Note: the PDK is modified. The flow below ran on ASAP7 with modified .lib files, in which the cells' delays, pin capacitances and power were randomly rescaled. The results are therefore not those of the original ASAP7. The other PDK files (.lef, .gds, wire RC) are unchanged.

$ cat src/rtl/rob_module_pkg.sv
// rtl/rob_module_pkg.sv - shared data structures for the reorder buffer
//
// Purpose: global GPR / ROB size defines and the reorder-buffer entry type
// shared by the ROB top, its pointer sub-module and the bus interface.
// Ports: none (package).

`ifndef GPR_IDX_W
`define GPR_IDX_W 5
`endif
`ifndef GPR_W
`define GPR_W 64
`endif
`ifndef ROB_DEPTH
`define ROB_DEPTH 8
`endif
`ifndef ROB_TAG_SIZE
`define ROB_TAG_SIZE 3
`endif

package rob_module_pkg;

  localparam int ROB_DEPTH_DEF = `ROB_DEPTH;
  localparam int REG_IDX_W_DEF = `GPR_IDX_W;
  localparam int VALUE_W_DEF   = `GPR_W;

  // One reorder-buffer slot. value is only meaningful once done is set.
  typedef struct packed {
    logic                     valid;
    logic                     done;
    logic                     writes_reg;
    logic [REG_IDX_W_DEF-1:0] dst_reg;
    logic [VALUE_W_DEF-1:0]   value;
  } rob_entry_t;

endpackage

$ cat src/rtl/rob_module_if.sv
// rtl/rob_module_if.sv - dispatch / completion / commit bus of the reorder buffer
//
// Purpose: bundles every ROB-facing signal except clock and reset.
// Modports:
//   slave  - the reorder buffer (receives dispatch, lookups, completions, flush)
//   master - the pipeline driving it (dispatch, FUs, flush; consumes commits)

interface rob_module_if
  import rob_module_pkg::*;
#(
  parameter int ROB_DEPTH = ROB_DEPTH_DEF,
  parameter int TAG_W     = $clog2(ROB_DEPTH),
  parameter int REG_IDX_W = REG_IDX_W_DEF,
  parameter int VALUE_W   = VALUE_W_DEF
) ();

  logic                 in_flush;
  // dispatch allocation
  logic                 in_d_alloc_valid;
  logic                 in_d_writes_reg;
  logic [REG_IDX_W-1:0] in_d_dst_reg;
  logic                 out_d_alloc_ready;
  logic [TAG_W-1:0]     out_d_alloc_tag;
  // dispatch operand lookup
  logic [TAG_W-1:0]     in_d_src1_tag;
  logic [TAG_W-1:0]     in_d_src2_tag;
  logic                 out_d_src1_ready;
  logic [VALUE_W-1:0]   out_d_src1_value;
  logic                 out_d_src2_ready;
  logic [VALUE_W-1:0]   out_d_src2_value;
  // functional-unit completion
  logic                 in_fu_done_valid;
  logic [TAG_W-1:0]     in_fu_done_tag;
  logic [VALUE_W-1:0]   in_fu_done_value;
  // register-file commit and status
  logic                 out_rob_should_commit;
  logic [VALUE_W-1:0]   out_rob_commit_value;
  logic [REG_IDX_W-1:0] out_rob_regfile_index;
  logic                 out_retire_valid;
  logic [TAG_W:0]       out_count;
  logic                 out_empty;

  modport slave (
    input  in_flush,
    input  in_d_alloc_valid, in_d_writes_reg, in_d_dst_reg,
    output out_d_alloc_ready, out_d_alloc_tag,
    input  in_d_src1_tag, in_d_src2_tag,
    output out_d_src1_ready, out_d_src1_value, out_d_src2_ready, out_d_src2_value,
    input  in_fu_done_valid, in_fu_done_tag, in_fu_done_value,
    output out_rob_should_commit, out_rob_commit_value, out_rob_regfile_index,
    output out_retire_valid, out_count, out_empty
  );

  modport master (
    output in_flush,
    output in_d_alloc_valid, in_d_writes_reg, in_d_dst_reg,
    input  out_d_alloc_ready, out_d_alloc_tag,
    output in_d_src1_tag, in_d_src2_tag,
    input  out_d_src1_ready, out_d_src1_value, out_d_src2_ready, out_d_src2_value,
    output in_fu_done_valid, in_fu_done_tag, in_fu_done_value,
    input  out_rob_should_commit, out_rob_commit_value, out_rob_regfile_index,
    input  out_retire_valid, out_count, out_empty
  );

endinterface

$ cat src/rtl/rob_ptr.sv
// rtl/rob_ptr.sv - wrap-bit circular-buffer pointer with increment and clear
//
// Purpose: W-bit pointer whose MSB is the wrap bit; counts modulo 2**W.
// Ports:
//   clk  - clock
//   clr  - synchronous clear to 0, wins over inc
//   inc  - advance by one
//   ptr  - current pointer value (index bits plus wrap bit)

module rob_ptr #(
  parameter int W = 4
) (
  input  logic         clk,
  input  logic         clr,
  input  logic         inc,
  output logic [W-1:0] ptr
);

  always_ff @(posedge clk) begin
    if (clr) begin
      ptr <= '0;
    end else if (inc) begin
      ptr <= ptr + 1'b1;
    end
  end

endmodule

$ cat src/rtl/rob_module.sv
// rtl/rob_module.sv - reorder buffer feeding the register-file commit port
//
// Purpose: allocates entries in program order, accepts out-of-order FU
// completions by tag, retires at most the oldest completed entry per cycle
// and drives the registered GPR commit outputs. Also answers two operand
// lookups per cycle with same-cycle completion bypass.
// Ports:
//   in_clk - clock
//   in_rst - synchronous active-high reset
//   bus    - rob_module_if.slave: flush, dispatch alloc/lookup, FU completion,
//            commit outputs, occupancy status

module rob_module
  import rob_module_pkg::*;
#(
  parameter int ROB_DEPTH = ROB_DEPTH_DEF,
  parameter int TAG_W     = $clog2(ROB_DEPTH),
  parameter int REG_IDX_W = REG_IDX_W_DEF,
  parameter int VALUE_W   = VALUE_W_DEF
) (
  input  logic          in_clk,
  input  logic          in_rst,
  rob_module_if.slave   bus
);

  rob_entry_t entries [ROB_DEPTH];

  logic [TAG_W:0]   head_ptr;
  logic [TAG_W:0]   tail_ptr;
  logic [TAG_W-1:0] head_idx;
  logic [TAG_W-1:0] tail_idx;
  logic             clr;
  logic             full;
  logic             alloc;
  logic             retire;
  logic             complete;
  rob_entry_t       head_entry;

  logic                 retire_valid_q;
  logic                 should_commit_q;
  logic [VALUE_W-1:0]   commit_value_q;
  logic [REG_IDX_W-1:0] commit_index_q;

  assign clr      = in_rst || bus.in_flush;
  assign head_idx = head_ptr[TAG_W-1:0];
  assign tail_idx = tail_ptr[TAG_W-1:0];

  // Same slot index but opposite wrap bits means the tail has lapped the head.
  assign full = (head_idx == tail_idx) && (head_ptr[TAG_W] != tail_ptr[TAG_W]);

  // Allocation looks only at this cycle's occupancy, so a full buffer refuses
  // even when the head is retiring on the same edge.
  assign alloc = bus.in_d_alloc_valid && !full;

  // Retirement uses registered done state only: an entry completed on edge N
  // becomes retirable on edge N+1.
  assign head_entry = entries[head_idx];
  assign retire     = head_entry.valid && head_entry.done;

  assign complete = bus.in_fu_done_valid && entries[bus.in_fu_done_tag].valid;

  rob_ptr #(.W(TAG_W + 1)) u_head_ptr (
    .clk (in_clk),
    .clr (clr),
    .inc (retire),
    .ptr (head_ptr)
  );

  rob_ptr #(.W(TAG_W + 1)) u_tail_ptr (
    .clk (in_clk),
    .clr (clr),
    .inc (alloc),
    .ptr (tail_ptr)
  );

  always_ff @(posedge in_clk) begin
    if (clr) begin
      for (int i = 0; i < ROB_DEPTH; i++) begin
        entries[i] <= '0;
      end
      retire_valid_q  <= 1'b0;
      should_commit_q <= 1'b0;
      commit_value_q  <= '0;
      commit_index_q  <= '0;
    end else begin
      retire_valid_q  <= retire;
      should_commit_q <= retire && head_entry.writes_reg;
      if (retire) begin
        commit_value_q <= head_entry.value;
        commit_index_q <= head_entry.dst_reg;
      end

      // A repeat completion to a done entry simply overwrites the value.
      if (complete) begin
        entries[bus.in_fu_done_tag].done  <= 1'b1;
        entries[bus.in_fu_done_tag].value <= bus.in_fu_done_value;
      end

      // Placed after the completion so a late completion to the retiring
      // head cannot leave a stale done bit behind.
      if (retire) begin
        entries[head_idx].valid <= 1'b0;
        entries[head_idx].done  <= 1'b0;
      end

      // The tail slot is never valid when alloc fires, so this cannot
      // collide with a completion or the retirement above.
      if (alloc) begin
        entries[tail_idx].valid      <= 1'b1;
        entries[tail_idx].done       <= 1'b0;
        entries[tail_idx].writes_reg <= bus.in_d_writes_reg;
        entries[tail_idx].dst_reg    <= bus.in_d_dst_reg;
        entries[tail_idx].value      <= '0;
      end
    end
  end

  // Operand lookup: a completion arriving this cycle is forwarded directly.
  rob_entry_t src1_entry;
  rob_entry_t src2_entry;
  logic       src1_bypass;
  logic       src2_bypass;

  assign src1_entry  = entries[bus.in_d_src1_tag];
  assign src2_entry  = entries[bus.in_d_src2_tag];
  assign src1_bypass = bus.in_fu_done_valid && (bus.in_fu_done_tag == bus.in_d_src1_tag);
  assign src2_bypass = bus.in_fu_done_valid && (bus.in_fu_done_tag == bus.in_d_src2_tag);

  assign bus.out_d_src1_ready = src1_entry.valid && (src1_entry.done || src1_bypass);
  assign bus.out_d_src2_ready = src2_entry.valid && (src2_entry.done || src2_bypass);
  assign bus.out_d_src1_value = !src1_entry.valid ? '0 :
                                src1_bypass       ? bus.in_fu_done_value : src1_entry.value;
  assign bus.out_d_src2_value = !src2_entry.valid ? '0 :
                                src2_bypass       ? bus.in_fu_done_value : src2_entry.value;

  assign bus.out_d_alloc_ready     = !full;
  assign bus.out_d_alloc_tag       = tail_idx;
  assign bus.out_rob_should_commit = should_commit_q;
  assign bus.out_rob_commit_value  = commit_value_q;
  assign bus.out_rob_regfile_index = commit_index_q;
  assign bus.out_retire_valid      = retire_valid_q;
  // Modular difference of wrap-bit pointers is exactly the occupancy.
  assign bus.out_count             = tail_ptr - head_ptr;
  assign bus.out_empty             = (head_ptr == tail_ptr);

endmodule

$ cat src/flat_wrapper.sv
// flat-port wrapper written by rule: the top's interface ports become plain ports
module rob_module_flat import rob_module_pkg::*;
#(
  parameter int ROB_DEPTH = ROB_DEPTH_DEF,
  parameter int TAG_W     = $clog2(ROB_DEPTH),
  parameter int REG_IDX_W = REG_IDX_W_DEF,
  parameter int VALUE_W   = VALUE_W_DEF
)
  (in_clk, in_rst, bus_in_flush, bus_in_d_alloc_valid, bus_in_d_writes_reg, bus_in_d_dst_reg, bus_out_d_alloc_ready, bus_out_d_alloc_tag, bus_in_d_src1_tag, bus_in_d_src2_tag, bus_out_d_src1_ready, bus_out_d_src1_value, bus_out_d_src2_ready, bus_out_d_src2_value, bus_in_fu_done_valid, bus_in_fu_done_tag, bus_in_fu_done_value, bus_out_rob_should_commit, bus_out_rob_commit_value, bus_out_rob_regfile_index, bus_out_retire_valid, bus_out_count, bus_out_empty);
  rob_module_if #(.ROB_DEPTH(ROB_DEPTH), .TAG_W(TAG_W), .REG_IDX_W(REG_IDX_W), .VALUE_W(VALUE_W)) bus_i ();
  input  logic in_clk;
  input  logic in_rst;
  input wire logic [$bits(bus_i.in_flush)-1:0] bus_in_flush;
  input wire logic [$bits(bus_i.in_d_alloc_valid)-1:0] bus_in_d_alloc_valid;
  input wire logic [$bits(bus_i.in_d_writes_reg)-1:0] bus_in_d_writes_reg;
  input wire logic [$bits(bus_i.in_d_dst_reg)-1:0] bus_in_d_dst_reg;
  output wire logic [$bits(bus_i.out_d_alloc_ready)-1:0] bus_out_d_alloc_ready;
  output wire logic [$bits(bus_i.out_d_alloc_tag)-1:0] bus_out_d_alloc_tag;
  input wire logic [$bits(bus_i.in_d_src1_tag)-1:0] bus_in_d_src1_tag;
  input wire logic [$bits(bus_i.in_d_src2_tag)-1:0] bus_in_d_src2_tag;
  output wire logic [$bits(bus_i.out_d_src1_ready)-1:0] bus_out_d_src1_ready;
  output wire logic [$bits(bus_i.out_d_src1_value)-1:0] bus_out_d_src1_value;
  output wire logic [$bits(bus_i.out_d_src2_ready)-1:0] bus_out_d_src2_ready;
  output wire logic [$bits(bus_i.out_d_src2_value)-1:0] bus_out_d_src2_value;
  input wire logic [$bits(bus_i.in_fu_done_valid)-1:0] bus_in_fu_done_valid;
  input wire logic [$bits(bus_i.in_fu_done_tag)-1:0] bus_in_fu_done_tag;
  input wire logic [$bits(bus_i.in_fu_done_value)-1:0] bus_in_fu_done_value;
  output wire logic [$bits(bus_i.out_rob_should_commit)-1:0] bus_out_rob_should_commit;
  output wire logic [$bits(bus_i.out_rob_commit_value)-1:0] bus_out_rob_commit_value;
  output wire logic [$bits(bus_i.out_rob_regfile_index)-1:0] bus_out_rob_regfile_index;
  output wire logic [$bits(bus_i.out_retire_valid)-1:0] bus_out_retire_valid;
  output wire logic [$bits(bus_i.out_count)-1:0] bus_out_count;
  output wire logic [$bits(bus_i.out_empty)-1:0] bus_out_empty;
  assign bus_i.in_flush = bus_in_flush;
  assign bus_i.in_d_alloc_valid = bus_in_d_alloc_valid;
  assign bus_i.in_d_writes_reg = bus_in_d_writes_reg;
  assign bus_i.in_d_dst_reg = bus_in_d_dst_reg;
  assign bus_out_d_alloc_ready = bus_i.out_d_alloc_ready;
  assign bus_out_d_alloc_tag = bus_i.out_d_alloc_tag;
  assign bus_i.in_d_src1_tag = bus_in_d_src1_tag;
  assign bus_i.in_d_src2_tag = bus_in_d_src2_tag;
  assign bus_out_d_src1_ready = bus_i.out_d_src1_ready;
  assign bus_out_d_src1_value = bus_i.out_d_src1_value;
  assign bus_out_d_src2_ready = bus_i.out_d_src2_ready;
  assign bus_out_d_src2_value = bus_i.out_d_src2_value;
  assign bus_i.in_fu_done_valid = bus_in_fu_done_valid;
  assign bus_i.in_fu_done_tag = bus_in_fu_done_tag;
  assign bus_i.in_fu_done_value = bus_in_fu_done_value;
  assign bus_out_rob_should_commit = bus_i.out_rob_should_commit;
  assign bus_out_rob_commit_value = bus_i.out_rob_commit_value;
  assign bus_out_rob_regfile_index = bus_i.out_rob_regfile_index;
  assign bus_out_retire_valid = bus_i.out_retire_valid;
  assign bus_out_count = bus_i.out_count;
  assign bus_out_empty = bus_i.out_empty;
  rob_module #(.ROB_DEPTH(ROB_DEPTH), .TAG_W(TAG_W), .REG_IDX_W(REG_IDX_W), .VALUE_W(VALUE_W)) u_core (.in_clk(in_clk), .in_rst(in_rst), .bus(bus_i));
endmodule
$ cat config.mk
export PLATFORM = asap7
export DESIGN_NAME = rob_module_flat
export DESIGN_NICKNAME = d
export VERILOG_FILES = /design/src/rtl/rob_module_pkg.sv /design/src/rtl/rob_module_if.sv /design/src/rtl/rob_ptr.sv /design/src/rtl/rob_module.sv /design/src/flat_wrapper.sv
export SDC_FILE = /design/constraint.sdc
export NUM_CORES = 1
export LEC_CHECK = 0
export BUFFER_PORTS_ARGS = -buffer_cell BUFx2_ASAP7_75t_R
export CORE_MARGIN = 1
export CORE_UTILIZATION = 44
export CORNER = TC
export DETAILED_ROUTE_END_ITERATION = 10
export GPL_TIMING_DRIVEN = 1
export PLACE_DENSITY = 0.68
export SLEW_MARGIN = 20
export SYNTH_ARGS = -nofsm -noshare
export SYNTH_HDL_FRONTEND = slang
export SYNTH_SLANG_ARGS = --single-unit
export TC_NLDM_LIB_FILES = /design/modified/asap7sc7p5t_AO_RVT_TT_nldm_211120.lib /design/modified/asap7sc7p5t_INVBUF_RVT_TT_nldm_220122.lib /design/modified/asap7sc7p5t_OA_RVT_TT_nldm_211120.lib /design/modified/asap7sc7p5t_SIMPLE_RVT_TT_nldm_211120.lib /design/modified/asap7sc7p5t_SEQ_RVT_TT_nldm_220123.lib
$ cat constraint.sdc
# times in ps, capacitances in fF
create_clock -name in_clk -period 540 [get_ports in_clk]
set_input_delay 162 -clock in_clk [delete_from_list [all_inputs] [get_ports in_clk]]
set_output_delay 162 -clock in_clk [all_outputs]
set_load 5 [all_outputs]
$ cat asap7_excerpts/config.mk
# Some lines of asap7/config.mk
# A value set with ?= is a default, which the design's own settings replace.
export DONT_USE_CELLS          = *x1p*_ASAP7* *xp*_ASAP7*
export DONT_USE_CELLS          += SDF* ICG*
export MIN_ROUTING_LAYER       ?= M2
export MIN_CLK_ROUTING_LAYER   ?= M4
export MAX_ROUTING_LAYER       ?= M7
$ cat asap7_excerpts/tech.lef
# Some lines of asap7/lef/asap7_tech_1x_201209.lef
LAYER M1
  TYPE ROUTING ;
  DIRECTION VERTICAL ;
  PITCH 0.036 ;
  WIDTH 0.018 ;
END M1
LAYER M2
  TYPE ROUTING ;
  DIRECTION HORIZONTAL ;
  WIDTH 0.018 ;
  PITCH 0.045 0.036 ;
END M2
LAYER M3
  TYPE ROUTING ;
  DIRECTION VERTICAL ;
  PITCH 0.036 ;
  WIDTH 0.018 ;
END M3
LAYER M4
  TYPE ROUTING ;
  DIRECTION HORIZONTAL ;
  PITCH 0.048 ;
  WIDTH 0.024 ;
END M4
LAYER M5
  TYPE ROUTING ;
  DIRECTION VERTICAL ;
  PITCH 0.048 ;
  WIDTH 0.024 ;
END M5
LAYER M6
  TYPE ROUTING ;
  DIRECTION HORIZONTAL ;
  PITCH 0.064 ;
  WIDTH 0.032 ;
END M6
LAYER M7
  TYPE ROUTING ;
  DIRECTION VERTICAL ;
  PITCH 0.064 ;
  WIDTH 0.032 ;
  TYPE ROUTING ;
  DIRECTION VERTICAL ;
END M7
# Some lines of asap7/lef/asap7sc7p5t_28_R_1x_220121a.lef
SITE asap7sc7p5t
  CLASS CORE ;
  SIZE 0.054 BY 0.270 ;
END asap7sc7p5t
$ cat asap7_excerpts/setRC.tcl
# Some lines of asap7/setRC.tcl
# Resistance in kohm and capacitance in fF, per um of wire. Final timing uses extracted values instead.
set_layer_rc -layer M2 -resistance 4.62311E-02 -capacitance 1.84542E-01
set_layer_rc -layer M3 -resistance 3.63251E-02 -capacitance 1.53955E-01
set_layer_rc -layer M4 -resistance 2.03083E-02 -capacitance 1.89434E-01
set_layer_rc -layer M5 -resistance 1.93005E-02 -capacitance 1.71593E-01
set_layer_rc -layer M6 -resistance 1.18619E-02 -capacitance 1.76146E-01
set_layer_rc -layer M7 -resistance 1.25311E-02 -capacitance 1.47030E-01
set_wire_rc -signal -resistance 3.23151E-02 -capacitance 1.73323E-01
set_wire_rc -clock -resistance 5.13971E-02 -capacitance 1.44549E-01
$ cat asap7_excerpts/modified/cells.lib
/* modified .lib (not the original values) */
/* Excerpt of the modified library that the flow read. It holds, for a selection of cell families,
   the type with the most instances after synthesis (run 1). Some cells of the worst setup path
   after synthesis (run 1) are included. Some of that path's arcs have their delay table, with only
   the index points near the path's slews and loads. Where several tables fit an arc's edges, the
   slowest sets its delay; tables that set no delay on this path are left out. Further tables are
   examples, with their first few index points only. All files have the units and conditions of the
   first. Other cells, attributes and tables are omitted. */
/* /design/modified/asap7sc7p5t_AO_RVT_TT_nldm_211120.lib (modified) */
library (asap7sc7p5t_AO_RVT_TT_nldm_211120) {
  delay_model : table_lookup;
  capacitive_load_unit (1,ff);
  leakage_power_unit : "1pW";
  time_unit : "1ps";
  voltage_unit : "1V";
  nom_voltage : 0.7;
  lu_table_template (delay_template_7x7_x1) {
    variable_1 : input_net_transition;
    variable_2 : total_output_net_capacitance;
  }
  cell (AOI21x1_ASAP7_75t_R) {
    area : 0.11664;
    leakage_power () {
      value : 326.285;
    }
    pin (Y) {
      direction : output;
      function : "(!A1 * !B) + (!A2 * !B)";
      timing () {
        related_pin : "A1";
        timing_sense : negative_unate;
        timing_type : combinational;
        cell_rise (delay_template_7x7_x1) {
          index_1 ("5, 10");
          index_2 ("0.36, 0.72, 1.44");
          values ( \
            "6.49695, 7.71196, 10.0466", \
            "7.48865, 8.69213, 11.0407" \
          );
        }
      }
    }
    pin (A1) {
      direction : input;
      capacitance : 0.901141;
    }
    pin (A2) {
      direction : input;
      capacitance : 0.780264;
    }
    pin (B) {
      direction : input;
      capacitance : 0.91884;
    }
  }
}
/* /design/modified/asap7sc7p5t_INVBUF_RVT_TT_nldm_220122.lib (modified) */
library (asap7sc7p5t_INVBUF_RVT_TT_nldm_211120) {
  lu_table_template (delay_template_7x7_x1) {
    variable_1 : input_net_transition;
    variable_2 : total_output_net_capacitance;
  }
  cell (BUFx2_ASAP7_75t_R) {
    area : 0.0729;
    leakage_power () {
      value : 249.66;
    }
    pin (Y) {
      direction : output;
      function : "A";
      timing () {
        related_pin : "A";
        timing_sense : positive_unate;
        timing_type : combinational;
        cell_fall (delay_template_7x7_x1) {
          index_1 ("5, 10, 20, 40");
          index_2 ("1.44, 2.88, 5.76, 11.52, 23.04");
          values ( \
            "21.0547, 24.5302, 30.5298, 41.5629, 63.0348", \
            "22.9759, 26.4762, 32.4764, 43.5102, 65.0214", \
            "27.1711, 30.5738, 36.4977, 47.6477, 69.1483", \
            "34.5093, 38.1006, 44.1245, 55.2027, 76.6077" \
          );
        }
      }
    }
    pin (A) {
      direction : input;
      capacitance : 0.45948;
    }
  }
  cell (INVx1_ASAP7_75t_R) {
    area : 0.04374;
    leakage_power () {
      value : 123.804;
    }
    pin (Y) {
      direction : output;
      function : "!A";
      timing () {
        related_pin : "A";
        timing_sense : negative_unate;
        timing_type : combinational;
        cell_rise (delay_template_7x7_x1) {
          index_1 ("5, 10");
          index_2 ("0.72, 1.44");
          values ( \
            "6.63086, 9.4476", \
            "8.35139, 11.1513" \
          );
        }
      }
    }
    pin (A) {
      direction : input;
      capacitance : 0.613729;
    }
  }
}
/* /design/modified/asap7sc7p5t_OA_RVT_TT_nldm_211120.lib (modified) */
library (asap7sc7p5t_OA_RVT_TT_nldm_211120) {
  lu_table_template (delay_template_7x7_x1) {
    variable_1 : input_net_transition;
    variable_2 : total_output_net_capacitance;
  }
  power_lut_template (power_template_7x7_x1) {
    variable_1 : input_transition_time;
    variable_2 : total_output_net_capacitance;
  }
  cell (OA211x2_ASAP7_75t_R) {
    area : 0.11664;
    leakage_power () {
      value : 411.96;
    }
    pin (Y) {
      direction : output;
      function : "(A1 * B * C) + (A2 * B * C)";
      timing () {
        related_pin : "A2";
        timing_sense : positive_unate;
        timing_type : combinational;
        cell_fall (delay_template_7x7_x1) {
          index_1 ("10, 20, 40, 80");
          index_2 ("1.44, 2.88");
          values ( \
            "25.323, 28.3711", \
            "27.561, 30.6057", \
            "32.6896, 35.6966", \
            "41.0365, 44.1975" \
          );
        }
      }
      timing () {
        related_pin : "C";
        timing_sense : positive_unate;
        timing_type : combinational;
        when : "(A1 * A2 * B)";
        cell_fall (delay_template_7x7_x1) {
          index_1 ("10, 20, 40");
          index_2 ("1.44, 2.88, 5.76");
          values ( \
            "29.7589, 32.8993, 37.8582", \
            "32.4201, 35.5571, 40.493", \
            "38.326, 41.4584, 46.4245" \
          );
        }
      }
      internal_power () {
        related_pin : "C";
        when : "(!A1 * A2 * B)";
        rise_power (power_template_7x7_x1) {
          index_1 ("5, 10");
          index_2 ("1.44, 2.88, 5.76");
          values ( \
            "0.153259, 0.158293, 0.164725", \
            "0.151654, 0.156801, 0.163675" \
          );
        }
      }
    }
    pin (A1) {
      direction : input;
      capacitance : 0.405116;
    }
    pin (A2) {
      direction : input;
      capacitance : 0.429034;
    }
    pin (B) {
      direction : input;
      capacitance : 0.326864;
    }
    pin (C) {
      direction : input;
      capacitance : 0.335697;
    }
  }
  cell (OA21x2_ASAP7_75t_R) {
    area : 0.10206;
    pin (Y) {
      direction : output;
      function : "(A1 * B) + (A2 * B)";
      timing () {
        related_pin : "B";
        timing_sense : positive_unate;
        timing_type : combinational;
        when : "(A1 * !A2)";
        cell_fall (delay_template_7x7_x1) {
          index_1 ("5, 10");
          index_2 ("1.44, 2.88");
          values ( \
            "13.0199, 15.3204", \
            "14.4068, 16.7051" \
          );
        }
      }
    }
    pin (A1) {
      direction : input;
      capacitance : 0.460388;
    }
    pin (A2) {
      direction : input;
      capacitance : 0.48546;
    }
    pin (B) {
      direction : input;
      capacitance : 0.475303;
    }
  }
}
/* /design/modified/asap7sc7p5t_SIMPLE_RVT_TT_nldm_211120.lib (modified) */
library (asap7sc7p5t_SIMPLE_RVT_TT_nldm_211120) {
  lu_table_template (delay_template_7x7_x1) {
    variable_1 : input_net_transition;
    variable_2 : total_output_net_capacitance;
  }
  power_lut_template (power_template_7x7_x1) {
    variable_1 : input_transition_time;
    variable_2 : total_output_net_capacitance;
  }
  cell (AND3x1_ASAP7_75t_R) {
    area : 0.08748;
    leakage_power () {
      value : 159.201;
    }
    pin (Y) {
      direction : output;
      function : "(A * B * C)";
      timing () {
        related_pin : "A";
        timing_sense : positive_unate;
        timing_type : combinational;
        cell_rise (delay_template_7x7_x1) {
          index_1 ("5, 10");
          index_2 ("0.72, 1.44");
          values ( \
            "21.9032, 25.6856", \
            "23.199, 27.0287" \
          );
        }
      }
    }
    pin (A) {
      direction : input;
      capacitance : 0.589755;
    }
    pin (B) {
      direction : input;
      capacitance : 0.553015;
    }
    pin (C) {
      direction : input;
      capacitance : 0.55229;
    }
  }
  cell (FAx1_ASAP7_75t_R) {
    area : 0.20412;
    leakage_power () {
      value : 362.843;
    }
    pin (CON) {
      direction : output;
      function : "(!A * !B) + (!A * !CI) + (!B * !CI)";
      timing () {
        related_pin : "A";
        timing_sense : negative_unate;
        timing_type : combinational;
        cell_rise (delay_template_7x7_x1) {
          index_1 ("5, 10, 20");
          index_2 ("0.72, 1.44");
          values ( \
            "16.5149, 21.3595", \
            "17.8905, 22.7814", \
            "20.3521, 25.2368" \
          );
        }
      }
    }
    pin (SN) {
      direction : output;
      function : "(A * B * !CI) + (A * !B * CI) + (!A * B * CI) + (!A * !B * !CI)";
    }
    pin (A) {
      direction : input;
      capacitance : 1.69907;
    }
    pin (B) {
      direction : input;
      capacitance : 1.85694;
    }
    pin (CI) {
      direction : input;
      capacitance : 1.38985;
    }
  }
  cell (NAND2x1_ASAP7_75t_R) {
    area : 0.08748;
    leakage_power () {
      value : 155.1;
    }
    pin (Y) {
      direction : output;
      function : "(!A) + (!B)";
      timing () {
        related_pin : "A";
        timing_sense : negative_unate;
        timing_type : combinational;
        cell_rise (delay_template_7x7_x1) {
          index_1 ("5, 10");
          index_2 ("0.72, 1.44, 2.88");
          values ( \
            "9.44316, 12.1406, 17.4017", \
            "11.0042, 13.7901, 19.0337" \
          );
        }
      }
      internal_power () {
        related_pin : "B";
        rise_power (power_template_7x7_x1) {
          index_1 ("5, 10, 20");
          index_2 ("0.72, 1.44");
          values ( \
            "0.141543, 0.147174", \
            "0.135975, 0.140386", \
            "0.130466, 0.133823" \
          );
        }
      }
    }
    pin (A) {
      direction : input;
      capacitance : 1.01989;
    }
    pin (B) {
      direction : input;
      capacitance : 1.02004;
    }
  }
  cell (NOR2x1_ASAP7_75t_R) {
    area : 0.08748;
    leakage_power () {
      value : 173.973;
    }
    pin (Y) {
      direction : output;
      function : "(!A * !B)";
      timing () {
        related_pin : "A";
        timing_sense : negative_unate;
        timing_type : combinational;
        cell_rise (delay_template_7x7_x1) {
          index_1 ("5, 10, 20");
          index_2 ("0.72, 1.44");
          values ( \
            "8.64141, 11.2537", \
            "10.0414, 12.6743", \
            "12.2642, 15.1939" \
          );
        }
      }
    }
    pin (A) {
      direction : input;
      capacitance : 1.20163;
    }
    pin (B) {
      direction : input;
      capacitance : 1.22062;
    }
  }
  cell (OR3x1_ASAP7_75t_R) {
    area : 0.08748;
    leakage_power () {
      value : 274.626;
    }
    pin (Y) {
      direction : output;
      function : "(A) + (B) + (C)";
      timing () {
        related_pin : "B";
        timing_sense : positive_unate;
        timing_type : combinational;
        cell_fall (delay_template_7x7_x1) {
          index_1 ("5, 10");
          index_2 ("0.72, 1.44, 2.88");
          values ( \
            "24.6872, 27.9263, 33.2523", \
            "25.7135, 28.9406, 34.2846" \
          );
        }
      }
    }
    pin (A) {
      direction : input;
      capacitance : 0.579679;
    }
    pin (B) {
      direction : input;
      capacitance : 0.542001;
    }
    pin (C) {
      direction : input;
      capacitance : 0.542281;
    }
  }
  cell (XOR2x2_ASAP7_75t_R) {
    area : 0.16038;
    leakage_power () {
      value : 638.918;
    }
    pin (Y) {
      direction : output;
      function : "(A * !B) + (!A * B)";
      timing () {
        related_pin : "A";
        timing_sense : positive_unate;
        timing_type : combinational;
        when : "!B";
        cell_rise (delay_template_7x7_x1) {
          index_1 ("5, 10");
          index_2 ("1.44, 2.88");
          values ( \
            "21.7255, 25.41", \
            "22.8632, 26.5452" \
          );
        }
      }
    }
    pin (A) {
      direction : input;
      capacitance : 0.893212;
    }
    pin (B) {
      direction : input;
      capacitance : 0.94287;
    }
  }
}
/* /design/modified/asap7sc7p5t_SEQ_RVT_TT_nldm_220123.lib (modified) */
library (asap7sc7p5t_SEQ_RVT_TT_nldm_220123) {
  lu_table_template (delay_template_7x7) {
    variable_1 : input_net_transition;
    variable_2 : total_output_net_capacitance;
  }
  power_lut_template (passive_power_template_7x1) {
    variable_1 : input_transition_time;
  }
  cell (DFFHQNx1_ASAP7_75t_R) {
    area : 0.2916;
    leakage_power () {
      value : 634.074;
    }
    pin (QN) {
      direction : output;
      function : "IQN";
      timing () {
        related_pin : "CLK";
        timing_sense : non_unate;
        timing_type : rising_edge;
        cell_rise (delay_template_7x7) {
          index_1 ("5, 10");
          index_2 ("0.72, 1.44");
          values ( \
            "39.8528, 43.9947", \
            "41.3196, 45.4662" \
          );
        }
      }
    }
    pin (CLK) {
      direction : input;
      capacitance : 0.479483;
      internal_power () {
        when : "(!D * !QN)";
        fall_power (passive_power_template_7x1) {
          index_1 ("5, 10, 20");
          values ( \
            "0.59679, 0.593221, 0.587086" \
          );
        }
      }
    }
    pin (D) {
      direction : input;
      capacitance : 0.56441;
    }
    ff (IQN,IQNN) {
      clocked_on : "CLK";
      next_state : "!D";
    }
  }
}
The following results are with the modified .lib, not the original.
# [Word level (Yosys, flattened, before mapping)]
# Memories as Yosys holds them, arrays and structs flattened. A register that Yosys moved wholly into a read port is not among the register bits.
# Index checks and enable logic that the tools add are counted.
[op_classes] muxes=26 n_reduce_logical=16 addsub=3 n_eq_ne=5
[ops] operator="2-to-1 mux 64 bit" count=4
[ops] operator="2-to-1 mux 72 bit" count=3
[ops] operator="OR reduction 72 bit" count=3
[ops] operator="2-to-1 mux 3 bit" count=5
[ops] operator="2-to-1 mux 1 bit" count=12
[ops] operator="== test 3 bit" count=3
[ops] operator="logical AND 1 bit" count=9
[ops] operator="adder 4 x 1 -> 4 bit, second input constant" count=2
[ops] operator="== test 4 bit" count=1
[ops] operator="2-to-1 mux 2 bit" count=2
[ops] operator="subtractor 4 bit" count=1
[ops] operator="logical OR 1 bit" count=3
[ops] operator="logical NOT 1 bit" count=1
[ops] operator="!= test 1 bit" count=1
[totals] ff_bits=79 input_bits=84 mem_bits_rw=576 wordCells=57 mem_count=1
[mem_list] memory="u_core.entries" depth=8 width=72 read_ports=4 rd_clocked_by_memory_dff=1 write_ports=8 line_no="rob_module.sv:26" source="rob_entry_t entries [ROB_DEPTH];"

# [Longest topological paths before layout]
# Gate-level depths: netlist (run 1).
[depth] word_depth=9 mapped_depth=10

# [Modules after synthesis]
# Synthesis (run 1) repeated with hierarchy kept, for this count alone.
[unflattened] hier_cells=5861 area_unflattened_um2=677.314
[by_module_without_submodules] mod="rob_module" cells_each=5817 area_per_inst_um2=671.190 instances=1 seq_area_each_um2=188.665
[by_module_without_submodules] mod="rob_ptr" cells_each=22 area_per_inst_um2=3.062 instances=2 seq_area_each_um2=1.166

# [Least setup slack after synthesis (run 1)]
# Ideal clock, no wire load.
[synth_timing] path_kind="input port to output port" startpoint="input port bus_in_d_src1_tag[1]" endpoint="output port bus_out_d_src1_value[0]" t_arrival_ps=412.7 slack_ps=-34.7 cell_stages=9 t_required_ps=378.0 path_cell_list="BUFx2 BUFx2 OA211x2 OR3x1 OA21x2 BUFx2 BUFx2 OA211x2 BUFx2"
[synth_between] elab_chain_len=4 word_cells_on_any_way=5 classes_between="eq/ne: 1; mux: 2; reduce/logical: 1; memory: 1"
[synth_lines] item="start: declaration" line_no="flat_wrapper.sv:19" source="input wire logic [$bits(bus_i.in_d_src1_tag)-1:0] bus_in_d_src1_tag;"
[synth_lines] item="branches (longest 3 deep; another with memory read (8 x 72 bit))"
[synth_lines] item="2-to-1 mux 64 bit (*)" line_no="rob_module.sv:131" source="assign bus.out_d_src1_value = !src1_entry.valid ? '0 :"
[synth_lines] item="end: declaration" line_no="flat_wrapper.sv:22" source="output wire logic [$bits(bus_i.out_d_src1_value)-1:0] bus_out_d_src1_value;"
# Every way passes the cells marked *.

# [Worst setup path after layout (run 1)]
[layout_timing] startpoint="input port bus_in_d_src2_tag[2]" endpoint="output port bus_out_d_src2_value[59]"
[layout_between] elab_chain_len=4 word_cells_on_any_way=5 classes_between="eq/ne: 1; mux: 2; reduce/logical: 1; memory: 1"
[layout_lines] item="start: declaration" line_no="flat_wrapper.sv:20" source="input wire logic [$bits(bus_i.in_d_src2_tag)-1:0] bus_in_d_src2_tag;"
[layout_lines] item="branches (longest 3 deep; another with memory read (8 x 72 bit))"
[layout_lines] item="2-to-1 mux 64 bit (*)" line_no="rob_module.sv:133" source="assign bus.out_d_src2_value = !src2_entry.valid ? '0 :"
[layout_lines] item="end: declaration" line_no="flat_wrapper.sv:24" source="output wire logic [$bits(bus_i.out_d_src2_value)-1:0] bus_out_d_src2_value;"
# Marks and branches as above.

# [Use of the excerpt's cells after synthesis (run 1)]
[synth_cells_by_type] lib_cell="NAND2x1" count=1202 total_area_um2=105.151
[synth_cells_by_type] lib_cell="OA211x2" count=799 total_area_um2=93.195
[synth_cells_by_type] lib_cell="BUFx2" count=778 total_area_um2=56.716
[synth_cells_by_type] lib_cell="OR3x1" count=743 total_area_um2=64.998
[synth_cells_by_type] lib_cell="DFFHQNx1" count=658 total_area_um2=191.873
[synth_cells_by_type] lib_cell="INVx1" count=472 total_area_um2=20.645
[synth_cells_by_type] lib_cell="AOI21x1" count=388 total_area_um2=45.256
[synth_cells_by_type] lib_cell="AND3x1" count=311 total_area_um2=27.206
[synth_cells_by_type] lib_cell="NOR2x1" count=81 total_area_um2=7.086
[synth_cells_by_type] lib_cell="XOR2x2" count=9 total_area_um2=1.443
[synth_cells_by_type] lib_cell="OA21x2" count=8 total_area_um2=0.816
[synth_cells_by_type] lib_cell="FAx1" count=2 total_area_um2=0.408
[synth_cells_by_type] lib_cell="types not in the excerpt (21)" count=792 total_area_um2=75.991
[synth_cells_by_type] lib_cell="total" count=6243 total_area_um2=690.786

# [Cell delays on the worst setup path before layout (run 1)]
# Ideal clock, no wire load.
[synth_launch] path_kind="input port to output port" port_arrival_ps=162.0
[synth_path_arcs] lib_cell="BUFx2" pins="A->Y" edges="fall->fall" in_slew_ps=0.0 fanout=7 output_load_fF=6.11 arc_delay_ps=29.3
[synth_path_arcs] lib_cell="BUFx2" pins="A->Y" edges="fall->fall" in_slew_ps=28.2 fanout=10 output_load_fF=4.69 arc_delay_ps=37.4
[synth_path_arcs] lib_cell="OA211x2" pins="A2->Y" edges="fall->fall" in_slew_ps=23.4 fanout=1 output_load_fF=0.54 arc_delay_ps=26.5
[synth_path_arcs] lib_cell="OR3x1" pins="B->Y" edges="fall->fall" in_slew_ps=9.6 fanout=1 output_load_fF=0.47 arc_delay_ps=24.5
[synth_path_arcs] lib_cell="OA21x2" pins="B->Y" edges="fall->fall" in_slew_ps=9.2 fanout=2 output_load_fF=0.92 arc_delay_ps=13.4
[synth_path_arcs] lib_cell="BUFx2" pins="A->Y" edges="fall->fall" in_slew_ps=7.4 fanout=10 output_load_fF=3.94 arc_delay_ps=27.7
[synth_path_arcs] lib_cell="BUFx2" pins="A->Y" edges="fall->fall" in_slew_ps=20.2 fanout=10 output_load_fF=3.29 arc_delay_ps=31.5
[synth_path_arcs] lib_cell="OA211x2" pins="C->Y" edges="fall->fall" in_slew_ps=18.0 fanout=1 output_load_fF=0.46 arc_delay_ps=29.7
[synth_path_arcs] lib_cell="BUFx2" pins="A->Y" edges="fall->fall" in_slew_ps=9.4 fanout=1 output_load_fF=5.00 arc_delay_ps=30.7
[synth_path_end] t_arrival_ps=412.7 t_required_ps=378.0 slack_ps=-34.7

The following results are with the modified .lib, not the original.
==> impl_metrics.py, run 1 <==
metrics = {
    "run_status": {
        "status": "finished with violations",
        "violations": "setup timing",
    },
    "worst_setup_path": {
        "crit_family": "buffers and inverters",
        "reg2reg_slack_ps": 119,
        "reg2regPathDepth": 7,
        "worstSetupPathDepth": 9,
        "crit_slowest_cell": "XOR2x2",
        "startpoint": "bus_in_d_src2_tag[2]",
        "worstPathCellList": "BUFx6f > XOR2x2 > NOR3x2 > BUFx6f > BUFx12f > BUFx12f > AO21x1 > OA211x2 > BUFx6f",
        "crit_required_ps": 378,
        "crit_path_end": "bus_out_d_src2_value[59]",
        "critPathCaptureType": "primary output",
        "crit_type": "in2out",
        "crit_path_start_kind": "input pin",
        "worst-path-buf-inv": 5,
        "arrival_ps": 417,
        "reg2reg_to": "u_core.bus.out_rob_commit_value[53]",
        "path_max_fanout": 7,
        "slowest_delay_ps": 51,
        "crit_top_cell": "BUFx6f",
    },
    "routing": {
        "route.detailed.drc": 0,
        "wirelength_um": 21760,
        "drt_iter0_markers": 1670,
        "m3_length_um": 10420,
        "dr_wl_m4_um": 3335,
        "ant_nets": 0,
        "wl_per_cell_um": 3.336,
        "wl_m2_um": 7361,
        "drtPass1Iterations": 4,
        "via_per_inst": 9.115,
        "vias": 59450,
    },
    "clock_network": {
        "cts.reportedPaths.clkPinSlew_ps": 17,
        "cts_max_level": 2,
        "clock_latency_ps": 122,
        "cts_tree": "built",
        "clockBufferDepth": 3,
        "cts_buffers": 45,
        "cts.sinks": 658,
        "holdBufCountCts": 0,
        "clockRootBuffer": "BUFx8",
    },
    "logic_synthesis": {
        "seq_area_frac_synth_pct": 27.78,
        "syn-cell-area_um2": 690.8,
        "avgSynthCellArea_um2": 0.1106,
        "ys_ff_latch": 658,
        "yosysWarningCount": 1,
        "synthCells": 6243,
        "async_reset_ff_share_pct": 0,
        "yosys.area_share.simple_pct": 33.08,
        "synth_nets": 6329,
        "synth_fa_ha_area_share_pct": 0.05910,
        "synth_xor_area_share_pct": 0.3250,
        "synth_comb_area_leader": "simple AND/OR/NAND/NOR gates",
        "synth.distinct_cells": 33,
        "synth-compound-area-share_pct": 26.64,
        "synthFlopType": "DFFHQNx1",
    },
    "hold_path": {
        "hold_depth": 2,
        "hp-class": "reg2reg",
    },
    "die": {
        "dieArea_um2": 1732,
        "io_pins": 294,
        "coreArea_um2": 1560,
        "initial_core_util_pct": 44.27,
        "chipHeight_um": 41.62,
        "chipWidth_um": 41.62,
        "rows": 146,
    },
    "cells_and_area": {
        "fin_nets": 6206,
        "syn2layout_area_growth_pct": 7.495,
        "antenna_cells": 0,
        "fillCellCount": 7925,
        "drive_gt1_share_pct": 29.01,
        "final_core_util_pct": 47.59,
    },
    "power_and_ir_drop": {
        "p_int_w": 0.002280,
        "vdd_drop_max_mv": 2.357,
        "power_density_nw_per_um2": 4287,
        "p_sw_w": 0.0009017,
        "leakagePower_nw": 1835,
        "power_frac_clock_pct": 35.9,
        "swShare_pct": 28.33,
        "combPwrFrac_pct": 16.8,
        "pwr-share-seq_pct": 47.2,
    },
    "global_route": {
        "grt_max_degree": 85,
        "grt_pass1_vias": 50180,
        "gr-total-overflow": 0,
        "grt_first_pass_wirelength_um": 30600,
        "grt_util_all_layers_pct": 14.08,
    },
    "timing": {
        "finalCritPeriodShare_pct": 107.2,
        "timing.fmax_mhz": 1727,
        "worst_slack_ps": -39.03,
        "finalMaxSlewViolations": 0,
        "tightest_slew_ps": 237.3,
        "skew_ps": 12.41,
        "final-hold-violation-count": 0,
        "fin_setup_tns_ps": -3404,
        "min_period_ps": 579.0,
        "finalSetupViolations": 130,
        "slew_headroom_pct": 25.86,
        "rsz0062_at_grt": "true",
    },
    "placement": {
        "portBuffers": 293,
        "gp_congestion": 0.6030,
        "dpl.hpwl_um": 13850,
    },
    "job": {
        "max-cap-violations": 0,
    },
}
==> sequential cells by signal (all words and copies together), names as in the netlist, named ones only <==
| signal | count |
|---|---|
| u_core.bus.out_retire_valid | 1 |
| u_core.bus.out_rob_commit_value | 64 |
| u_core.bus.out_rob_regfile_index | 5 |
| u_core.bus.out_rob_should_commit | 1 |
| u_core.entries | 576 |
| u_core.u_head_ptr.ptr | 4 |
| u_core.u_tail_ptr.ptr | 4 |
==> through the flow <==
stage	cells	hold slack (ps)	setup slack, ps	total power (W)	cell area (µm²)
after floorplan	6243	57.76	-3.550	0.001960	700.5
after global placement	6367	54.42	-41.01	0.002024	696.9
after detailed placement	6367	55.09	-41.67	0.002026	696.9
after CTS	6497	55.10	-27.77	0.003157	734.2
after global routing	6522	56.49	-39.21	0.003235	742.6
final	6522	55.35	-39.03	0.003183	742.6
==> metal layers <==
layer / part of all wire, % / GRT usage [%] / vias to the layer above
M7: 0 / 0 / -
M6: 0.055 / 0 / 0
M5: 2.9 / 2.719 / 2
M4: 15 / 4.628 / 472
M3: 48 / 28.65 / 5157
M2: 34 / 32.42 / 32730
M1: - / - / 21090
==> worst min path at each step <==
| stage | from | endpoint | slack (ps) |
|---|---|---|---|
| final | u_core.entries[7][65] | u_core.entries[7][65] | 55 |
| after global routing | u_core.entries[7][66] | u_core.entries[7][66] | 56 |
| after CTS | u_core.entries[7][66] | u_core.entries[7][66] | 55 |
| after detailed placement | u_core.entries[7][66] | u_core.entries[7][66] | 55 |
| after global placement | u_core.entries[7][68] | u_core.entries[7][68] | 54 |
| after floorplan | u_core.entries[6][0] | u_core.entries[6][0] | 58 |
==> layout make-up <==
class | instances | area, µm² | share of cell area, %
tap | 366 | 10.67 | 1.437
timing repair buffer | 666 | 83.03 | 11.18
sequential | 658 | 192.0 | 25.85
clock inverter | 22 | 2.683 | 0.3613
inverter | 472 | 20.85 | 2.808
clock buffer | 61 | 17.50 | 2.356
multi-input combinational | 4277 | 415.9 | 56.00
==> synth_stat cells, drive strengths merged, types with 5 or more instances <==
master	count	area share, %
AND2	84	1.1
AND3	311	3.9
AND4	68	1.0
AO21	386	5.0
AO32	83	1.4
AOI21	388	6.6
BUF	838	9.1
DFFHQN	658	28
INV	472	3.0
NAND2	1204	15
NOR2	81	1.0
OA21	8	0.12
OA211	799	13
OR2	72	0.91
OR3	743	9.4
OR4	15	0.22
XNOR2	5	0.12
XOR2	9	0.21
==> power groups by stage <==
stage,Sequential (W),Clock [W],Combinational (W)
floorplan,0.00156,0,0.000400
global placement,0.00156,0,0.000463
detailed placement,0.00156,0,0.000466
CTS,0.00151,0.00114,0.000511
global route,0.00150,0.00118,0.000552
finish,0.00150,0.00114,0.000536
==> repair_timing <==
item / CTS / global route
pin swaps: 20 / 36
resized for setup: 344 / 161
cloned: 19 / 17
setup buffers: 30 / 11
setup endpoints to repair: 132 / 133
==> logic make-up after synthesis <==
logic type      Yosys count
compound gates         1670
buf+inv                1310
simple gates           2589
xor+xnor                 14
flops                   658
fa+ha+maj                 2
==> worst reg2reg max path, delay by kind of cell, from the launching register on <==
| kind | cells | stage delay, ps |
|---|---|---|
| AND/OR/NAND/NOR | 4 | 162 |
| buffers and inverters | 2 | 122 |
| flip-flops | 1 | 97 |
| AO/OA/AOI/OAI | 1 | 34 |
==> placed cells by master (no fill, tap or decap), drive strengths merged, types with 83 or more instances in the layout <==
cell type,netlist,routed
NAND2,1204,1204
OA211,799,799
OR3,743,744
BUF,838,727
DFFHQN,658,658
INV,472,491
AOI21,388,388
AO21,386,386
AND3,311,311
AND2,84,84
AO32,83,83
(Power assumes the default switching activity.)
==> inputs of run 2 (changes only) <==
--- a/config.mk
+++ b/config.mk
@@ -5,13 +5,14 @@
 export SDC_FILE = /design/constraint.sdc
 export NUM_CORES = 1
 export LEC_CHECK = 0
+export ABC_AREA = 1
 export BUFFER_PORTS_ARGS = -buffer_cell BUFx2_ASAP7_75t_R
 export CORE_MARGIN = 1
 export CORE_UTILIZATION = 44
 export CORNER = TC
 export DETAILED_ROUTE_END_ITERATION = 10
 export GPL_TIMING_DRIVEN = 1
-export PLACE_DENSITY = 0.68
+export PLACE_DENSITY = 0.66
 export SLEW_MARGIN = 20
 export SYNTH_ARGS = -nofsm -noshare
 export SYNTH_HDL_FRONTEND = slang
==> constraint.sdc (replaced) <==
# times in ps, capacitances in fF
create_clock -name in_clk -period 722 [get_ports in_clk]
set_input_delay 216.6 -clock in_clk [delete_from_list [all_inputs] [get_ports in_clk]]
set_output_delay 216.6 -clock in_clk [all_outputs]
set_load 5 [all_outputs]
The following results are with the modified .lib, not the original.
==> run 2 against run 1 <==
  * The run still ends with setup timing unresolved
  * Routed wire length rose by 8.5%
  * Synthesized area rose by 7.4%
  * Power fell by 27%
  * Flip-flop and latch count did not move
  * Sequential power fell by 25%
  * Combinational power fell by 33%
  * Clock power fell by 26%
==> impl_metrics.py, run 2 <==
metrics = {
    "logic_synthesis": {
        "async_reset_ff_share_pct": 0,
        "synth_fa_ha_area_share_pct": 0.05504,
        "synth_area_leaders": "DFFHQNx1 26%, AO21x1 22%, AOI21x1 16%",
        "yosysTopAreaCell": "DFFHQNx1",
        "syn-cell-area_um2": 741.8,
        "avgSynthCellArea_um2": 0.1158,
        "seq_area_frac_synth_pct": 25.87,
        "synthTopCellsByCount": "1826 x AO21x1, 1004 x AOI21x1, 740 x NAND2x1, 658 x DFFHQNx1, 644 x INVx1",
        "synth_nets": 6494,
        "synth-compound-area-share_pct": 41.19,
        "yosys.area_share.simple_pct": 20.96,
        "netlist.area_leader.share_pct": 25.87,
        "synthFlopType": "DFFHQNx1",
        "ys_ff_latch": 658,
        "synth_most_common_cell": "AO21x1",
        "synthCells": 6408,
        "synth.distinct_cells": 27,
        "yosysWarningCount": 1,
        "synth_xor_area_share_pct": 0.2378,
        "synth_comb_area_leader": "compound AO/OA/AOI/OAI gates",
    },
    "power_and_ir_drop": {
        "p_sw_w": 0.0007022,
        "pwr-share-seq_pct": 48.3,
        "vdd_drop_max_mv": 1.512,
        "combPwrFrac_pct": 15.5,
        "power_density_nw_per_um2": 3051,
        "p_int_w": 0.001623,
        "swShare_pct": 30.18,
        "leakagePower_nw": 1702,
        "power_frac_clock_pct": 36.2,
    },
    "cells_and_area": {
        "syn2layout_area_growth_pct": 2.805,
        "final_common_cell": "AO21x1",
        "fin_nets": 6345,
        "largest_reg_flops": 576,
        "drive_gt1_share_pct": 10.09,
        "antenna_cells": 0,
        "final_core_util_pct": 45.64,
        "largest-register": "u_core.entries",
        "mostFrequentLayoutCells": "1826 x AO21x1, 1004 x AOI21x1, 740 x NAND2x1",
    },
    "clock_network": {
        "clock_latency_ps": 121,
        "cts_tree": "built",
        "clockRootBuffer": "BUFx8",
        "cts_setup_buffers": 0,
        "clockBufferDepth": 3,
        "cts_max_level": 2,
        "cts.sinks": 658,
        "cts_buffers": 46,
        "cts.reportedPaths.clkPinSlew_ps": 19,
        "holdBufCountCts": 0,
    },
    "routing": {
        "route.detailed.drc": 0,
        "drt_iter0_markers": 1375,
        "drtPass1Iterations": 5,
        "via_per_inst": 9.049,
        "wirelength_um": 23620,
        "vias": 60390,
        "wl_per_cell_um": 3.539,
        "ant_nets": 0,
    },
    "worst_setup_path": {
        "arrival_ps": 513,
        "crit_path_end": "bus_out_d_src2_value[38]",
        "worstSetupPathDepth": 9,
        "reg2reg_to": "u_core.entries[6][34]",
        "crit_family": "buffers and inverters",
        "path_max_fanout": 93,
        "worstPathCellList": "BUFx6f > INVx3 > BUFx6f > AO21x1 > AO21x1 > AOI21x1 > OAI21x1 > AOI21x1 > BUFx2",
        "slowest_delay_ps": 44,
        "startpoint": "bus_in_d_src2_tag[0]",
        "reg2reg_slack_ps": 225,
        "crit_type": "in2out",
        "crit_required_ps": 505,
        "critPathCaptureType": "primary output",
        "crit_path_start_kind": "input pin",
        "reg2regPathDepth": 8,
        "worst-path-buf-inv": 4,
        "r2r-start": "u_core.u_head_ptr.ptr[2]",
        "crit_slowest_cell": "AO21x1",
    },
    "placement": {
        "portBuffers": 293,
        "dpl.hpwl_um": 14180,
        "gp_congestion": 0.5849,
        "dp_slack_ps": 4.967,
    },
    "die": {
        "rows": 151,
        "io_pins": 294,
        "chipHeight_um": 43.06,
        "chipWidth_um": 43.06,
        "coreArea_um2": 1671,
        "initial_core_util_pct": 44.39,
        "dieArea_um2": 1854,
    },
    "global_route": {
        "grt_max_degree": 151,
        "grt_use_m3_pct": 29.77,
        "grt_first_pass_wirelength_um": 33420,
        "use_m2_pct": 34.75,
        "use_m4_pct": 4.395,
        "grt_util_all_layers_pct": 14.73,
        "grt_busiest_layer": "M2",
        "gr-total-overflow": 0,
        "grt_pass1_vias": 52660,
    },
    "timing": {
        "worst_slack_ps": -7.632,
        "min_period_ps": 729.6,
        "finalCritPeriodShare_pct": 101.1,
        "finalMaxSlewViolations": 0,
        "finalSetupViolations": 8,
        "skew_ps": 12.75,
        "timing.fmax_mhz": 1371,
        "tightest_slew_ps": 283.7,
        "final-hold-violation-count": 0,
        "slew_headroom_pct": 11.34,
        "rsz0062_at_grt": "false",
    },
    "run_status": {
        "status": "finished with violations",
        "violations": "setup timing",
    },
    "hold_path": {
        "hp-class": "reg2reg",
    },
    "job": {
        "max-cap-violations": 0,
    },
}
==> run 2: worst min path at each step <==
stage | slack [ps] | startpoint | endpoint | depth (start not counted)
after floorplan | 40 | u_core.entries[0][64] | u_core.entries[0][64] | 1
after global placement | 41 | u_core.entries[1][65] | u_core.entries[1][65] | 1
after detailed placement | 41 | u_core.entries[6][64] | u_core.entries[6][64] | 1
after CTS | 41 | u_core.entries[2][67] | u_core.entries[2][67] | 1
after global routing | 42 | u_core.entries[7][64] | u_core.entries[7][64] | 1
final | 41 | u_core.entries[6][65] | u_core.entries[6][65] | 1
==> run 2: repair_timing <==
item / CTS / global route
setup endpoints to repair: 0 / 13
gates resized for setup: 0 / 4
endpoints found under the hold margin: 0 / 0
==> run 2: metrics by stage <==
step / instances / power [W] / cell area [µm²] / setup TNS (ps) / hold slack, ps
floorplan: 6408 / 0.001447 / 741.8 / 0 / 40.26
global placement: 6578 / 0.001518 / 738.9 / 0 / 40.99
detailed placement: 6578 / 0.001520 / 738.9 / 0 / 41.16
CTS: 6663 / 0.002320 / 759.1 / 0 / 41.42
global route: 6674 / 0.002366 / 762.6 / 0 / 42.03
finish: 6674 / 0.002327 / 762.6 / -28.40 / 41.15
==> run 2: cells by family (layout without fill, tap and decap cells) <==
group,count (synthesis),in the layout
AOI/OAI and AO/OA,3061,3061
xor gates and xnor gates,11,11
adders and majority gates,2,2
buffers and inverters,1338,1226
DFF,658,658
and+or+nand+nor,1338,1338
==> run 2: final cells by class <==
| class | count | area, µm² |
|---|---|---|
| timing repair buffer | 486 | 46.90 |
| clock buffer | 67 | 17.35 |
| multi-input combinational | 4412 | 463.2 |
| inverter | 655 | 29.32 |
| fill | 8557 | 908.4 |
| tap | 378 | 11.02 |
| clock inverter | 18 | 2.814 |
| sequential | 658 | 191.9 |
==> run 2: worst register-to-register path: cells and delay by family, from the launching register on <==
kind | cells | stage delay, ps
AND/OR/NAND/NOR | 2 | 95
AO/OA/AOI/OAI | 3 | 143
flip-flops | 1 | 72
buffers and inverters | 3 | 172
==> run 2: power by group through the flow <==
stage               sequential [W]  clock, W  combinational [W]
CTS                        0.00113  0.000841           0.000354
global route               0.00112  0.000875           0.000370
global placement           0.00117         0           0.000353
detailed placement         0.00117         0           0.000354
finish                     0.00112  0.000843           0.000360
floorplan                  0.00117         0           0.000282
==> run 2: metal layers <==
| layer | routed length, µm | vias to the layer above |
|---|---|---|
| M1 | - | 21290 |
| M7 | 26 | - |
| M4 | 3589 | 559 |
| M3 | 11280 | 5532 |
| M6 | 1 | 6 |
| M5 | 662 | 8 |
| M2 | 8060 | 33000 |
==> inputs of run 3 (changes only) <==
--- a/config.mk
+++ b/config.mk
@@ -7,6 +7,7 @@
 export LEC_CHECK = 0
 export ABC_AREA = 1
 export BUFFER_PORTS_ARGS = -buffer_cell BUFx2_ASAP7_75t_R
+export CORE_ASPECT_RATIO = 0.9
 export CORE_MARGIN = 1
 export CORE_UTILIZATION = 44
 export CORNER = TC
The following results are with the modified .lib, not the original.
==> run 3 against run 2 <==
  * The flow still finishes with violations (setup timing)
  * Hold slack improved by 0.24 ps
  * Core utilization increased by 0.20 points
  * Global-route usage about the same
  * Clock skew decreased by 2.9 ps
  * Sequential power about the same
  * First-iteration DRC count increased by 6.9%
  * Cell count decreased by 0.46%
  * Non-clock buffer count decreased by 3
  * Maximum frequency increased by 0.80%
  * Clock power increased by 19%
  * Routed wire length about the same
  * Flip-flop and latch count unchanged
==> impl_metrics.py, run 3 (synthesized netlist as in run 2, its figures left out) <==
metrics = {
    "worst_setup_path": {
        "crit_slowest_cell": "BUFx10",
        "worstPathCellList": "BUFx6f > INVx3 > BUFx10 > AO21x1 > AO21x1 > AOI21x1 > OAI21x1 > AOI21x1 > BUFx2",
        "reg2regPathDepth": 7,
        "crit_required_ps": 505,
        "crit_path_start_kind": "input pin",
        "arrival_ps": 507,
        "crit_type": "in2out",
        "critPathCaptureType": "primary output",
        "reg2reg_slack_ps": 195,
        "path_max_fanout": 88,
        "reg2reg_to": "u_core.bus.out_rob_commit_value[38]",
        "slowest_delay_ps": 42,
    },
    "power_and_ir_drop": {
        "finalPower_w": 0.002479,
        "power_density_nw_per_um2": 3242,
        "vdd_drop_max_mv": 2.237,
        "leakagePower_nw": 1709,
    },
    "run_status": {
        "status": "finished with violations",
        "violations": "setup timing",
    },
    "global_route": {
        "grt_max_degree": 131,
        "gr-total-overflow": 0,
        "grt_first_pass_wirelength_um": 33590,
        "grt_pass1_vias": 51960,
        "grt_util_all_layers_pct": 14.75,
    },
    "clock_network": {
        "cts_tree": "built",
        "clock_latency_ps": 100,
        "holdBufCountCts": 0,
        "cts.sinks": 658,
        "cts.reportedPaths.clkPinSlew_ps": 17,
        "cts_buffers": 44,
        "clockBufferDepth": 3,
        "cts_max_level": 2,
        "clockRootBuffer": "BUFx16f",
    },
    "placement": {
        "portBuffers": 293,
        "placed_cells": 6560,
        "dpl.hpwl_um": 14430,
        "dpl_cell_area_um2": 738.0,
        "gp_congestion": 0.5923,
    },
    "routing": {
        "drt_iter0_markers": 1470,
        "via_per_inst": 9.160,
        "route.detailed.drc": 0,
        "drtPass1Iterations": 7,
        "wirelength_um": 23640,
        "vias": 60850,
        "ant_nets": 0,
        "wl_per_cell_um": 3.559,
    },
    "cells_and_area": {
        "drive_gt1_share_pct": 9.928,
        "mostFrequentLayoutCells": "1826 x AO21x1, 1004 x AOI21x1, 740 x NAND2x1",
        "multi_input_area_um2": 463.2,
        "antenna_cells": 0,
        "final_common_cell": "AO21x1",
        "fin_nets": 6340,
        "largest_reg_flops": 576,
        "largest-register": "u_core.entries",
        "final_area_um2": 764.5,
        "syn2layout_area_growth_pct": 3.072,
        "instances_no_fill": 6643,
        "register_area_um2": 191.9,
        "fillCellCount": 8533,
    },
    "timing": {
        "fin_setup_tns_ps": -3.588,
        "finalMaxSlewViolations": 0,
        "whs_ps": 41.39,
        "worst_slack_ps": -1.824,
        "timing.fmax_mhz": 1382,
        "min_period_ps": 723.8,
        "final-hold-violation-count": 0,
        "slew_headroom_pct": 12.30,
        "skew_ps": 9.804,
        "rsz0062_at_grt": "false",
        "tightest_slew_ps": 280.6,
        "finalCritPeriodShare_pct": 100.3,
        "finalSetupViolations": 2,
    },
    "hold_path": {
        "hp-class": "reg2reg",
        "hold_depth": 1,
        "min_to": "u_core.entries[1][69]",
        "worstHoldStart": "u_core.entries[1][69]",
    },
    "die": {
        "initial_core_util_pct": 44.47,
        "coreArea_um2": 1668,
        "chipWidth_um": 45.28,
        "io_pins": 294,
        "dieArea_um2": 1854,
        "chipHeight_um": 40.95,
        "rows": 143,
    },
    "job": {
        "max-cap-violations": 0,
    },
}
run 3: where the power goes:
| part | total [W] | internal, W | leakage, nW | switching, W |
|---|---|---|---|---|
| clock | 0.000999 | 0.000566 | 71.7 | 0.000433 |
| sequential | 0.00112 | 0.00112 | 398 | 0.00000120 |
| combinational | 0.000356 | 0.0000984 | 1240 | 0.000256 |
| total | 0.00248 | 0.00179 | 1710 | 0.000690 |
run 3: metal layers:
layer,vias up,part of all wire (%),wire [µm],GRT usage (%)
M1,21270,-,-,-
M2,33320,35,8265,34.84
M3,5679,46,10960,28.99
M4,557,16,3773,5.575
M5,14,2.5,600,2.424
M6,8,0.042,10,0.05960
M7,-,0.14,34,0.1048
run 3: worst max path at each step:
stage | depth (start not counted) | slack (ps) | end | from
after global placement | 9 | 24 | bus_out_d_src2_value[0] | bus_in_d_src2_tag[1]
after detailed placement | 9 | 23 | bus_out_d_src2_value[62] | bus_in_d_src2_tag[1]
after floorplan | 9 | 56 | bus_out_d_src1_value[0] | bus_in_fu_done_tag[0]
final | 9 | -2 | bus_out_d_src2_value[25] | bus_in_d_src2_tag[0]
after CTS | 9 | 22 | bus_out_d_src2_value[62] | bus_in_d_src2_tag[1]
after global routing | 9 | 1 | bus_out_d_src2_value[25] | bus_in_d_src2_tag[0]
run 3: layout make-up:
cell class	count	share of cell area, %
clock buffers	63	3.053
clock inverters	14	0.1640
inverters	655	3.835
multi-input cells	4412	60.59
flip-flops and latches	658	25.11
well taps	358	1.365
repair buffers	483	5.891
run 3: repair_timing:
item	in CTS	in global routing
setup endpoints to repair	0	2
setup buffers	0	0
gates resized for setup	0	2
run 3: stage by stage:
stage	util [%]	setup WS [ps]
floorplan	-	55.89
global placement	44.23	24.30
detailed placement	44.24	22.57
CTS	45.72	22.46
global route	45.84	1.116
finish	45.84	-1.824
run 3: worst max-delay path: cells and delay by family:
| kind | cells | cell delay [ps] |
|---|---|---|
| buf+inv | 4 | 126 |
| compound gates | 5 | 93 |
